`src/rtl/fu_defs_pkg.sv`:
```
// rtl/fu_defs_pkg.sv - function-unit select codes, command opcodes and sequencer states
package fu_defs;

   localparam logic [3:0] FS_TRA   = 4'b0000;
   localparam logic [3:0] FS_INC   = 4'b0001;
   localparam logic [3:0] FS_ADD   = 4'b0010;
   localparam logic [3:0] FS_ADDC  = 4'b0011;
   localparam logic [3:0] FS_ADDNB = 4'b0100;
   localparam logic [3:0] FS_SUB   = 4'b0101;
   localparam logic [3:0] FS_DEC   = 4'b0110;
   localparam logic [3:0] FS_AND   = 4'b1000;
   localparam logic [3:0] FS_OR    = 4'b1001;
   localparam logic [3:0] FS_XOR   = 4'b1010;
   localparam logic [3:0] FS_NOT   = 4'b1011;
   localparam logic [3:0] FS_TRB   = 4'b1100;
   localparam logic [3:0] FS_SHR   = 4'b1101;
   localparam logic [3:0] FS_SHL   = 4'b1110;
   localparam logic [3:0] FS_BAD   = 4'b1111;

   localparam logic [4:0] OP_MUL   = 5'b10000;

   typedef enum logic [2:0] {
      ST_IDLE,
      ST_EXEC,
      ST_MADD,
      ST_MSHL,
      ST_MSHR,
      ST_DONE
   } state_t;

   // Only the adder-path codes with a meaningful carry-out update C.
   function automatic logic fs_sets_carry(input logic [3:0] fs);
      return (fs >= FS_INC) && (fs <= FS_DEC);
   endfunction

   function automatic state_t start_state(input logic [4:0] op);
      if (op == OP_MUL)
         return ST_MADD;
      else if (!op[4] && (op[3:0] != FS_BAD))
         return ST_EXEC;
      else
         return ST_DONE;
   endfunction

endpackage

```
`src/rtl/fu_sequencer_regfile.sv`:
```
// rtl/fu_sequencer_regfile.sv - NREG x 8 register file, one sync write port, three async read ports
module fu_regfile #(
   parameter int NREG = 4,
   parameter int RAW  = 2
) (
   input  logic           clk,
   input  logic           rst,
   input  logic           we,
   input  logic [RAW-1:0] wa,
   input  logic [7:0]     wd,
   input  logic [RAW-1:0] ra,
   input  logic [RAW-1:0] rb,
   input  logic [RAW-1:0] dbg_addr,
   output logic [7:0]     ra_data,
   output logic [7:0]     rb_data,
   output logic [7:0]     dbg_data
);

   logic [7:0] regs [NREG];

   always_ff @(posedge clk) begin
      if (rst) begin
         for (int i = 0; i < NREG; i++)
            regs[i] <= 8'd0;
      end else if (we) begin
         regs[wa] <= wd;
      end
   end

   assign ra_data  = regs[ra];
   assign rb_data  = regs[rb];
   assign dbg_data = regs[dbg_addr];

endmodule

```
`src/rtl/fu_sequencer.sv`:
```
// rtl/fu_sequencer.sv - command sequencer for the external 8-bit function unit
// Single-pass ALU ops plus an 8-step add/shift unsigned multiply; N/Z/C status kept here.
module fu_sequencer
   import fu_defs::*;
#(
   parameter int NREG = 4,
   parameter int RAW  = 2
) (
   input  logic           clk,
   input  logic           rst,
   input  logic           cmd_valid,
   output logic           cmd_ready,
   input  logic [4:0]     cmd_op,
   input  logic [RAW-1:0] cmd_rd,
   input  logic [RAW-1:0] cmd_ra,
   input  logic [RAW-1:0] cmd_rb,
   input  logic           cmd_use_imm,
   input  logic [7:0]     cmd_imm,
   output logic           done,
   output logic           err,
   output logic [2:0]     flags,
   output logic [7:0]     fu_a,
   output logic [7:0]     fu_b,
   output logic [3:0]     fu_fs,
   input  logic [7:0]     fu_g,
   input  logic           fu_c,
   input  logic [RAW-1:0] dbg_addr,
   output logic [7:0]     dbg_data
);

   state_t         state, state_nxt;
   logic [3:0]     fs_q;
   logic [RAW-1:0] rd_q;
   logic [7:0]     a_q;     // A operand; doubles as multiplicand M
   logic [7:0]     b_q;     // B operand; doubles as multiplier Q
   logic [7:0]     p_q;
   logic [2:0]     cnt_q;
   logic           cmul_q;
   logic           err_q;
   logic [2:0]     flags_q;

   logic           accept;
   logic           we;
   logic [7:0]     wd;
   logic [7:0]     ra_data, rb_data;

   fu_regfile #(.NREG(NREG), .RAW(RAW)) u_regfile (
      .clk      (clk),
      .rst      (rst),
      .we       (we),
      .wa       (rd_q),
      .wd       (wd),
      .ra       (cmd_ra),
      .rb       (cmd_rb),
      .dbg_addr (dbg_addr),
      .ra_data  (ra_data),
      .rb_data  (rb_data),
      .dbg_data (dbg_data)
   );

   assign accept = cmd_valid && cmd_ready;
   assign flags  = flags_q;

   always_comb begin
      state_nxt = state;
      cmd_ready = 1'b0;
      done      = 1'b0;
      err       = 1'b0;
      fu_a      = 8'd0;
      fu_b      = 8'd0;
      fu_fs     = FS_TRA;
      we        = 1'b0;
      wd        = fu_g;
      case (state)
         ST_IDLE: begin
            cmd_ready = 1'b1;
            if (accept)
               state_nxt = start_state(cmd_op);
         end
         ST_EXEC: begin
            fu_a      = a_q;
            fu_b      = b_q;
            fu_fs     = fs_q;
            we        = 1'b1;
            state_nxt = ST_DONE;
         end
         ST_MADD: begin
            fu_a      = p_q;
            fu_b      = a_q;
            fu_fs     = b_q[0] ? FS_ADD : FS_TRA;
            state_nxt = ST_MSHL;
         end
         ST_MSHL: begin
            fu_b      = a_q;
            fu_fs     = FS_SHL;
            state_nxt = ST_MSHR;
         end
         ST_MSHR: begin
            fu_b  = b_q;
            fu_fs = FS_SHR;
            if (cnt_q == 3'd7) begin
               we        = 1'b1;
               wd        = p_q;
               state_nxt = ST_DONE;
            end else begin
               state_nxt = ST_MADD;
            end
         end
         ST_DONE: begin
            done      = 1'b1;
            err       = err_q;
            cmd_ready = 1'b1;
            state_nxt = accept ? start_state(cmd_op) : ST_IDLE;
         end
         default: state_nxt = ST_IDLE;
      endcase
   end

   always_ff @(posedge clk) begin
      if (rst) begin
         state   <= ST_IDLE;
         fs_q    <= FS_TRA;
         rd_q    <= '0;
         a_q     <= 8'd0;
         b_q     <= 8'd0;
         p_q     <= 8'd0;
         cnt_q   <= 3'd0;
         cmul_q  <= 1'b0;
         err_q   <= 1'b0;
         flags_q <= 3'b000;
      end else begin
         state <= state_nxt;
         case (state)
            ST_EXEC: flags_q <= {fu_g[7], fu_g == 8'd0, fs_sets_carry(fs_q) & fu_c};
            ST_MADD: begin
               p_q <= fu_g;
               if (b_q[0])
                  cmul_q <= cmul_q | fu_c;
            end
            ST_MSHL: a_q <= fu_g;
            ST_MSHR: begin
               b_q   <= fu_g;
               cnt_q <= cnt_q + 3'd1;
               if (cnt_q == 3'd7)
                  flags_q <= {p_q[7], p_q == 8'd0, cmul_q};
            end
            default: ;
         endcase
         // Accept only occurs in IDLE/DONE, so it never collides with the updates above.
         if (accept) begin
            fs_q   <= cmd_op[3:0];
            rd_q   <= cmd_rd;
            a_q    <= ra_data;
            b_q    <= cmd_use_imm ? cmd_imm : rb_data;
            p_q    <= 8'd0;
            cnt_q  <= 3'd0;
            cmul_q <= 1'b0;
            err_q  <= (start_state(cmd_op) == ST_DONE);
         end
      end
   end

endmodule

```
`config.mk`:
```
export PLATFORM = ihp-sg13g2
export DESIGN_NAME = fu_sequencer
export DESIGN_NICKNAME = d
export VERILOG_FILES = /design/src/rtl/fu_defs_pkg.sv /design/src/rtl/fu_sequencer_regfile.sv /design/src/rtl/fu_sequencer.sv
export SDC_FILE = /design/constraint.sdc
export NUM_CORES = 1
export LEC_CHECK = 0
export BUFFER_PORTS_ARGS = -buffer_cell sg13g2_buf_1
export CAP_MARGIN = 20
export CORE_ASPECT_RATIO = 0.6
export CORE_UTILIZATION = 47
export DETAILED_ROUTE_END_ITERATION = 10
export HOLD_SLACK_MARGIN = 0.08
export PLACE_DENSITY = 0.79
export SLEW_MARGIN = 5
export SYNTH_ARGS = -nofsm -noshare
export SYNTH_HDL_FRONTEND = slang
export SYNTH_HIERARCHICAL = 1
export SYNTH_SLANG_ARGS = --single-unit
```
`constraint.sdc`:
```
create_clock -name clk -period 1.2 [get_ports clk]
set_clock_uncertainty 0.05 [all_clocks]
set_input_delay 0.18 -clock clk [delete_from_list [all_inputs] [get_ports clk]]
set_output_delay 0.18 -clock clk [all_outputs]
set_load 0.05 [all_outputs]
```
**Yosys cells after proc, flatten, opt, wreduce, memory -nomap -nowiden**

Memory sizes are Yosys's and may differ from the RTL's.
Cells that the tools add are included.

- Multiplexer cells: 33
- Equality and inequality tests: 11
- Bitwise logic cells: 2
- Add/subtract/negate cells: 1
- Reduce and logical (&&, ||, !) cells: 17
- $lt $le $gt $ge: 2

Operators by type and width:

| operator | number |
|---|---|
| 8-bit two-way mux | 8 |
| 8-bit case mux with 2 select lines | 2 |
| 3-bit two-way mux | 7 |
| 3-bit case mux with 6 select lines | 1 |
| 8-bit logical NOT | 2 |
| 4-bit case mux with 4 select lines | 1 |
| 3-bit == test, second input constant | 4 |
| 1-bit two-way mux | 10 |
| 2-bit OR reduction | 4 |
| 8-bit OR reduction | 1 |
| 3-bit by 2-bit == test with 1-bit output, second input constant | 2 |
| 3-bit case mux with 2 select lines | 1 |
| 2-bit nonzero test | 3 |
| 5-bit == test, second input constant | 1 |
| 4-bit by 1-bit >= comparator with 1-bit output, second input constant | 1 |
| 4-bit by 3-bit <= comparator with 1-bit output, second input constant | 1 |
| 2-bit two-way mux | 2 |
| 2-bit inequality test, second input constant | 2 |
| 4-bit inequality test, second input constant | 1 |
| 2-bit AND reduction | 2 |
| 3-bit by 1-bit adder with 3-bit output, second input constant | 1 |
| 3-bit by 1-bit == test with 1-bit output, second input constant | 1 |
| 1-bit logical AND | 3 |
| 3-bit logical NOT | 1 |
| other kinds (4) | 4 |

- Memories: 1
- Register bits after elaboration: 41
- Bits in writable memories: 32
- Input port bits: 34
- Logic and storage cells: 77
- Output and inout port bits: 34

Memories:

| memory | words | bits a word | rd ports | clocked after memory_dff | write ports | line | source |
|---|---|---|---|---|---|---|---|
| u_regfile.regs | 4 | 8 | 3 | 0 | 4 | fu_sequencer_regfile.sv:19 | `logic [7:0] regs [NREG];` |

**Longest topological paths before layout**

Gate-level depths: netlist of the first run.

- Word-level depth: 8
- Mapped depth: 10
- Mapped depth without buffers: 6

**By module**

Netlist of the first run, hierarchy kept.

Modules (own cells, without submodules):

| module | instances | area each (sq um) | seq. area each (sq um) | cells each |
|---|---|---|---|---|
| fu_sequencer | 1 | 4811.2 | 2008.5 | 334 |
| fu_regfile | 1 | 3708.6 | 1567.6 | 160 |

**Worst setup path after synthesis of the first run**

No wires, ideal clock.

- Path type: reg2out
- From: reg state[0]
- To: out fu_b[5]
- Setup slack: -0.097 ns
- Arrival: 1.067 ns
- Stages on the path, launching flop included: 6
- Buffers on the path: 2
- Path through: dfrbpq_1 > buf_8 > nor2b_2 > buf_1 > a22oi_1 > o21ai_1

- Longest elaborated chain between the ends: 3
- Elaborated cells on any way between the ends: 7

Ends and longest elaborated chain:

| element | line | source |
|---|---|---|
| from (decl) | fu_sequencer.sv:31 | `state_t state, state_nxt;` |
| from (signal assigned) | fu_sequencer.sv:132 | `state <= state_nxt;` |
| 3-bit by 2-bit == test with 1-bit output, or another cell as far along | fu_sequencer.sv:74 | `case (state)` |
| 2-bit OR reduction (no source line) | - |  |
| 8-bit case mux with 2 select lines (*) | fu_sequencer.sv:74 |  |
| to (decl) | fu_sequencer.sv:23 | `output logic [7:0] fu_b,` |

Every way passes the cells marked *; elsewhere a longest branch is shown, timed or not.

**Final worst setup path of the first run**

- From: reg state[1]
- To: out fu_b[6]

Same word-level chain as after synthesis.

==> impl_metrics.ini, run 1 <==
[die]
die_h_um = 139.3
ios = 68
rows = 27
initial_core_util = 0.4818
coreArea_um2 = 17690
n_tap_cell = 0
die_w_um = 208.8
dieArea_um2 = 29090

[grt]
grt_antenna_before_repair = 0
grt_max_degree = 17
grt_pass1_wl_mm = 33.67
overflow = 0
grt_pass1_vias = 4811
grtUsageTotal = 0.1014

[sta]
min_period_ns = 1.484
setup_slack_ns = -0.2842
setup_viol = 92
worstMarginPinSlew_ns = 0.3113
min_period_over_period = 1.237
rsz0062_at_grt = true
finalMaxSlewViolations = 0
setup_tns_ns = -16.34
whs_ns = 0.1068
relSlewSlack = 0.8758
drv_fanout = 1
max_freq_mhz = 673.8
finalHoldViolCount = 0

[clock_tree]
cts_buffers = 17
h-tree-depth = 4
cts_tree = done
clkTransAtPathRegs_ns = 0.03
clock_sinks = 73
clockBufferDepth = 2
cts_root_buf = buf_8
clk_latency_ns = 0.30

[layout]
mostFrequentLayoutCell = buf_1
fin_nets = 783
final_cell_mix = buf_1, tiehi, dfrbpq_1
antenna_cells = 0
stdcell_area_um2 = 12430
final_layout_size_suffix_gt1_frac = 0.2347
area_growth_pct = 45.87

[yosys]
ys_seq_area_frac = 0.4197
syn-cell-area_um2 = 8520
ys_ff_latch = 73
netlist_instances = 494
yosysWarnings = 4
synthFlopType = dfrbpq_1
synthDistinctLibCells = 32
syn_area_per_cell_um2 = 17.25

[hold_path]
hold_path_class = primary input to flip-flop

[critical_path]
cp.required_ns = 0.97
crit_type = flip-flop to output pin
path_max_fanout = 6
arrival_ns = 1.25
cp-start-kind = flip-flop
endpoint_kind = output pin

[detailed_routing]
drc = 0
wl_metal3_mm = 10.34
top_layer = Metal5
dr.pass1.iters = 5
drt-total-wl_mm = 22.70
drtAntennaViolNets = 0
wl_metal4_mm = 1.171
avgViaCountPerCell = 6.350
drt_iter0_markers = 506
num_vias = 4788
metal2_length_mm = 11.13
wl_per_cell_um = 30.11

[power]
combPwrFrac = 0.342
ir_drop_mv = 10.17
p_int_mw = 7.605
leakage_nw = 450.8
p_sw_mw = 2.802
p_seq_frac = 0.382
power.density_nw_per_um2 = 837.4
swShare = 0.2693
p_clk_frac = 0.276

[placement]
dpl.hpwl_mm = 16.26
placed_area_um2 = 10350
place_congestion = 0.5172
port_buffers = 67

[status]
status = finished with violations
violations = fanout limit, setup timing

[job]
max-cap-violations = 0
worst paths after layout:
check                               from      end  slack (ns)  cells after the start
worst max-delay path            state[1]  fu_b[6]       -0.28                      7
worst min-delay path             fu_g[1]   p_q[1]        0.11                      3
worst max register to register  state[0]   b_q[1]       -0.25                     11
worst min register to register    cmul_q   cmul_q        0.25                      2
power groups by stage:
stage	Clock (mW)	Combinational (mW)	Sequential, mW
CTS	2.90	3.16	3.96
global route	3.01	3.72	4.00
finish	2.87	3.56	3.98
detailed placement	0	2.54	3.99
global placement	0	2.48	3.97
floorplan	0	1.62	3.95
flip-flops by register name, summed over array words and instances (netlist names):
name,cells
rd_q,2
b_q,8
cmul_q,1
flags,3
u_regfile/regs,32
fs_q,4
err_q,1
p_q,8
state,3
a_q,8
cnt_q,3
Yosys cell counts (4+ instances only):
master | n | area, um^2
nand3b_1 | 30 | 381.0
mux4_1 | 24 | 914.5
buf_1 | 24 | 174.2
nor2b_1 | 17 | 154.2
nand2b_1 | 14 | 127.0
buf_2 | 8 | 72.58
o21ai_1 | 46 | 417.3
buf_8 | 5 | 117.9
buf_4 | 9 | 130.6
dfrbpq_1 | 73 | 3576
nand3_1 | 6 | 54.43
nand2_2 | 5 | 54.43
nor4_1 | 5 | 54.43
a21oi_1 | 24 | 217.7
nor2_1 | 42 | 304.8
mux2_1 | 20 | 362.9
nor3_1 | 32 | 290.3
and2_1 | 4 | 36.29
inv_1 | 10 | 54.43
nand2_1 | 42 | 304.8
a221oi_1 | 18 | 261.3
a22oi_1 | 15 | 162.7
critical path, stage by stage (launching register included):
cell and delay, ns:
dfrbpq_2 0.21, buf_8 0.08, nor2b_2 0.11, buf_8 0.11, buf_1 0.08, a22oi_1 0.06
o21ai_1 0.16, buf_8 0.13
metal layers:
metal,global-route usage,vias to the layer above
Metal1,-,2315
Metal2,0.2404,2223
Metal3,0.1694,242
Metal4,0.004506,8
Metal5,0.0002367,-
what timing repair did:
item	4_1_cts	5_1_grt
setup buffers	33	14
hold buffers	13	0
hold endpoints to repair	13	0
pin swaps	47	24
endpoints found under the setup margin	71	93
gates resized for setup	87	35
final cells by class:
cell class                      instances  area (um^2)
Fill cell                             745         5256
Multi-Input combinational cell        362         4554
Sequential cell                        73         3582
Timing Repair Buffer                  212         2916
Clock buffer                           17        749.3
Tie cell                               73        529.8
Inverter                               10        59.88
Clock inverter                          7        38.10
logic make-up after synthesis:
kind of cell    count (synthesis)  synth area share
xor+xnor                        3          0.005111
compound gates                103            0.1243
buf+inv                        57           0.06985
flops                          73            0.4197
simple gates                  212            0.2294
other cells                     2          0.001704
mux                            44            0.1499
stage by stage:
step	cells	setup slack (ns)	util	total power [mW]
after floorplan	565	-0.04625	-	5.575
after global placement	676	-0.001544	0.5855	6.448
after detailed placement	676	-0.06776	0.5855	6.531
after CTS	743	-0.2941	0.6850	10.02
after global routing	754	-0.3620	0.7028	10.73
final	754	-0.2842	0.7028	10.41
(Power assumes the default switching activity.)
==> run 2: changes to the inputs <==
--- a/config.mk
+++ b/config.mk
@@ -8,10 +8,10 @@
 export BUFFER_PORTS_ARGS = -buffer_cell sg13g2_buf_1
 export CAP_MARGIN = 20
 export CORE_ASPECT_RATIO = 0.6
-export CORE_UTILIZATION = 47
+export CORE_UTILIZATION = 53
 export DETAILED_ROUTE_END_ITERATION = 10
 export HOLD_SLACK_MARGIN = 0.08
-export PLACE_DENSITY = 0.79
+export PLACE_DENSITY = 0.86
 export SLEW_MARGIN = 5
 export SYNTH_ARGS = -nofsm -noshare
 export SYNTH_HDL_FRONTEND = slang
==> run 2 against run 1 <==
Compared with the run above:
- the flow still finishes with violations (fanout limit, setup timing)
- design area down 1.6%
- combinational power about the same
- total power up 0.24%
==> impl_metrics.ini, run 2 (synthesis results as in run 1) <==
[grt]
overflow = 0
grt_pass1_vias = 4929
grt_max_degree = 17
grt_pass1_wl_mm = 36.19
grt_antenna_before_repair = 0
grtUsageTotal = 0.1216

[layout]
fin_nets = 769
finalCoreUtilization = 0.7927
multi_input_area_um2 = 4520
area_growth_pct = 43.48
stdcell_area_um2 = 12230
largest_register_ffs = 32
final_layout_size_suffix_gt1_frac = 0.2405
nFillCells = 494
antenna_cells = 0
final_cell_mix = buf_1, tiehi, dfrbpq_1
instances_no_fill = 740
top_register = u_regfile/regs
seq_area_um2 = 3582
mostFrequentLayoutCell = buf_1

[placement]
placed_area_um2 = 10330
port_buffers = 67
place_congestion = 0.5216
dp.cells = 666
dpl.hpwl_mm = 16.46
pre_cts_ws_ns = -0.07789

[power]
p_sw_mw = 2.891
power_mw = 10.43
combPwrFrac = 0.338
power.density_nw_per_um2 = 853.4
leakage_nw = 338.1
ir_drop_mv = 22.72
p_int_mw = 7.542
p_clk_frac = 0.279
swShare = 0.2771
p_seq_frac = 0.383

[die]
coreArea_um2 = 15420
die_w_um = 198.7
initial_core_util = 0.5525
dieArea_um2 = 26470
rows = 25
ios = 68
n_tap_cell = 0
die_h_um = 133.2

[critical_path]
cp_num_buf_inv = 5
cp.required_ns = 1.30
crit_start = state[0]
reg2reg_slack_ns = -0.32
r2r_start = state[0]
path_delay_family = buffers and inverters
reg2reg_depth = 10
endpoint_kind = flip-flop
crit_type = flip-flop to flip-flop
slowest_stage = dfrbpq_2
path_cells = buf_8, nand2b_2, buf_4, nor3_2, buf_2, buf_1, buf_8, o21ai_1, nand2b_1, o21ai_1
r2r_end = u_regfile/regs[1][7]
path_max_fanout = 6
arrival_ns = 1.63
slowest_delay_ns = 0.23
cp-start-kind = flip-flop

[sta]
setup_slack_ns = -0.3222
worstMarginPinSlew_ns = 0.3433
setup_viol = 93
min_period_over_period = 1.268
max_freq_mhz = 657.0
min_period_ns = 1.522
drv_fanout = 1
rsz0062_at_grt = true
relSlewSlack = 0.8631
finalHoldViolCount = 0
finalMaxSlewViolations = 0

[clock_tree]
clockBufferDepth = 2
cts_tree = done
clkTransAtPathRegs_ns = 0.03
h-tree-depth = 4
cts_root_buf = buf_8
clock_sinks = 73
clk_latency_ns = 0.30
cts_buffers = 17

[detailed_routing]
metal2_length_mm = 11.23
num_vias = 5113
wl_per_cell_um = 33.62
wl_metal3_mm = 10.91
drtAntennaViolNets = 0
drc = 0
top_layer = Metal5
wl_metal4_mm = 2.635
avgViaCountPerCell = 6.909
drt_iter0_markers = 558
dr.pass1.iters = 5
drt-total-wl_mm = 24.88

[hold_path]
hold_path_class = primary input to flip-flop
worstHoldStart = fu_g[0]
min_path_cells = 3
hold_path_end = p_q[0]

[status]
violations = fanout limit, setup timing
status = finished with violations

[job]
max-cap-violations = 0
[run 2: how the worst max path moves through the flow]
stage,endpoint,slack [ns],cells after the start
5_1_grt,u_regfile/regs[1][7],-0.37,10
2_1_floorplan,u_regfile/regs[0][5],-0.05,9
4_1_cts,fu_b[4],-0.28,5
3_3_place_gp,b_q[0],-0.04,7
3_5_place_dp,b_q[5],-0.08,7
6_report,u_regfile/regs[1][7],-0.32,10
[run 2: cell type report]
type / count / share of cell area
clock buffer: 17 / 0.06129
clock inverter: 7 / 0.003117
inverter: 10 / 0.004898
multi-input combinational: 362 / 0.3697
sequential: 73 / 0.2930
tie: 73 / 0.04334
timing repair buffer: 198 / 0.2247
[run 2: power groups by stage]
stage                     combinational (mW)  sequential (mW)  clock [mW]
after floorplan                         1.62             3.95           0
after global placement                  2.48             3.97           0
after detailed placement                2.56             3.99           0
after CTS                               3.19             3.96        2.92
after global routing                    3.69             4.02        3.03
final                                   3.53             3.99        2.91
[run 2: worst reg2reg max path: stages, from the launching register on]
cell and delay [ns]:
dfrbpq_2 0.23, buf_8 0.09, nand2b_2 0.10, buf_4 0.11, nor3_2 0.04, buf_2 0.08
buf_1 0.08, buf_8 0.09, o21ai_1 0.19, nand2b_1 0.16, o21ai_1 0.16
[run 2: routing by layer]
metal   vias up  global-route usage
Metal4       13            0.007649
Metal3      443              0.1955
Metal5        -                   0
Metal1     2288                   -
Metal2     2369              0.2947
[run 2: metrics by stage]
step                      hold WS (ns)  TNS [ns]
after CTS                      0.08136    -11.71
after floorplan                 0.2194   -0.5825
after detailed placement        0.2359    -1.088
final                           0.1224    -17.95
after global routing            0.1043    -21.69
after global placement          0.2401   -0.2135
[run 2: timing repair]
action                                  in CTS  in global routing
pin swaps                                   23                 22
endpoints found under the setup margin      85                 95
endpoints found under the hold margin       14                  0
resized for setup                           74                 39
setup buffers                               25                 15
hold buffers                                14                  0
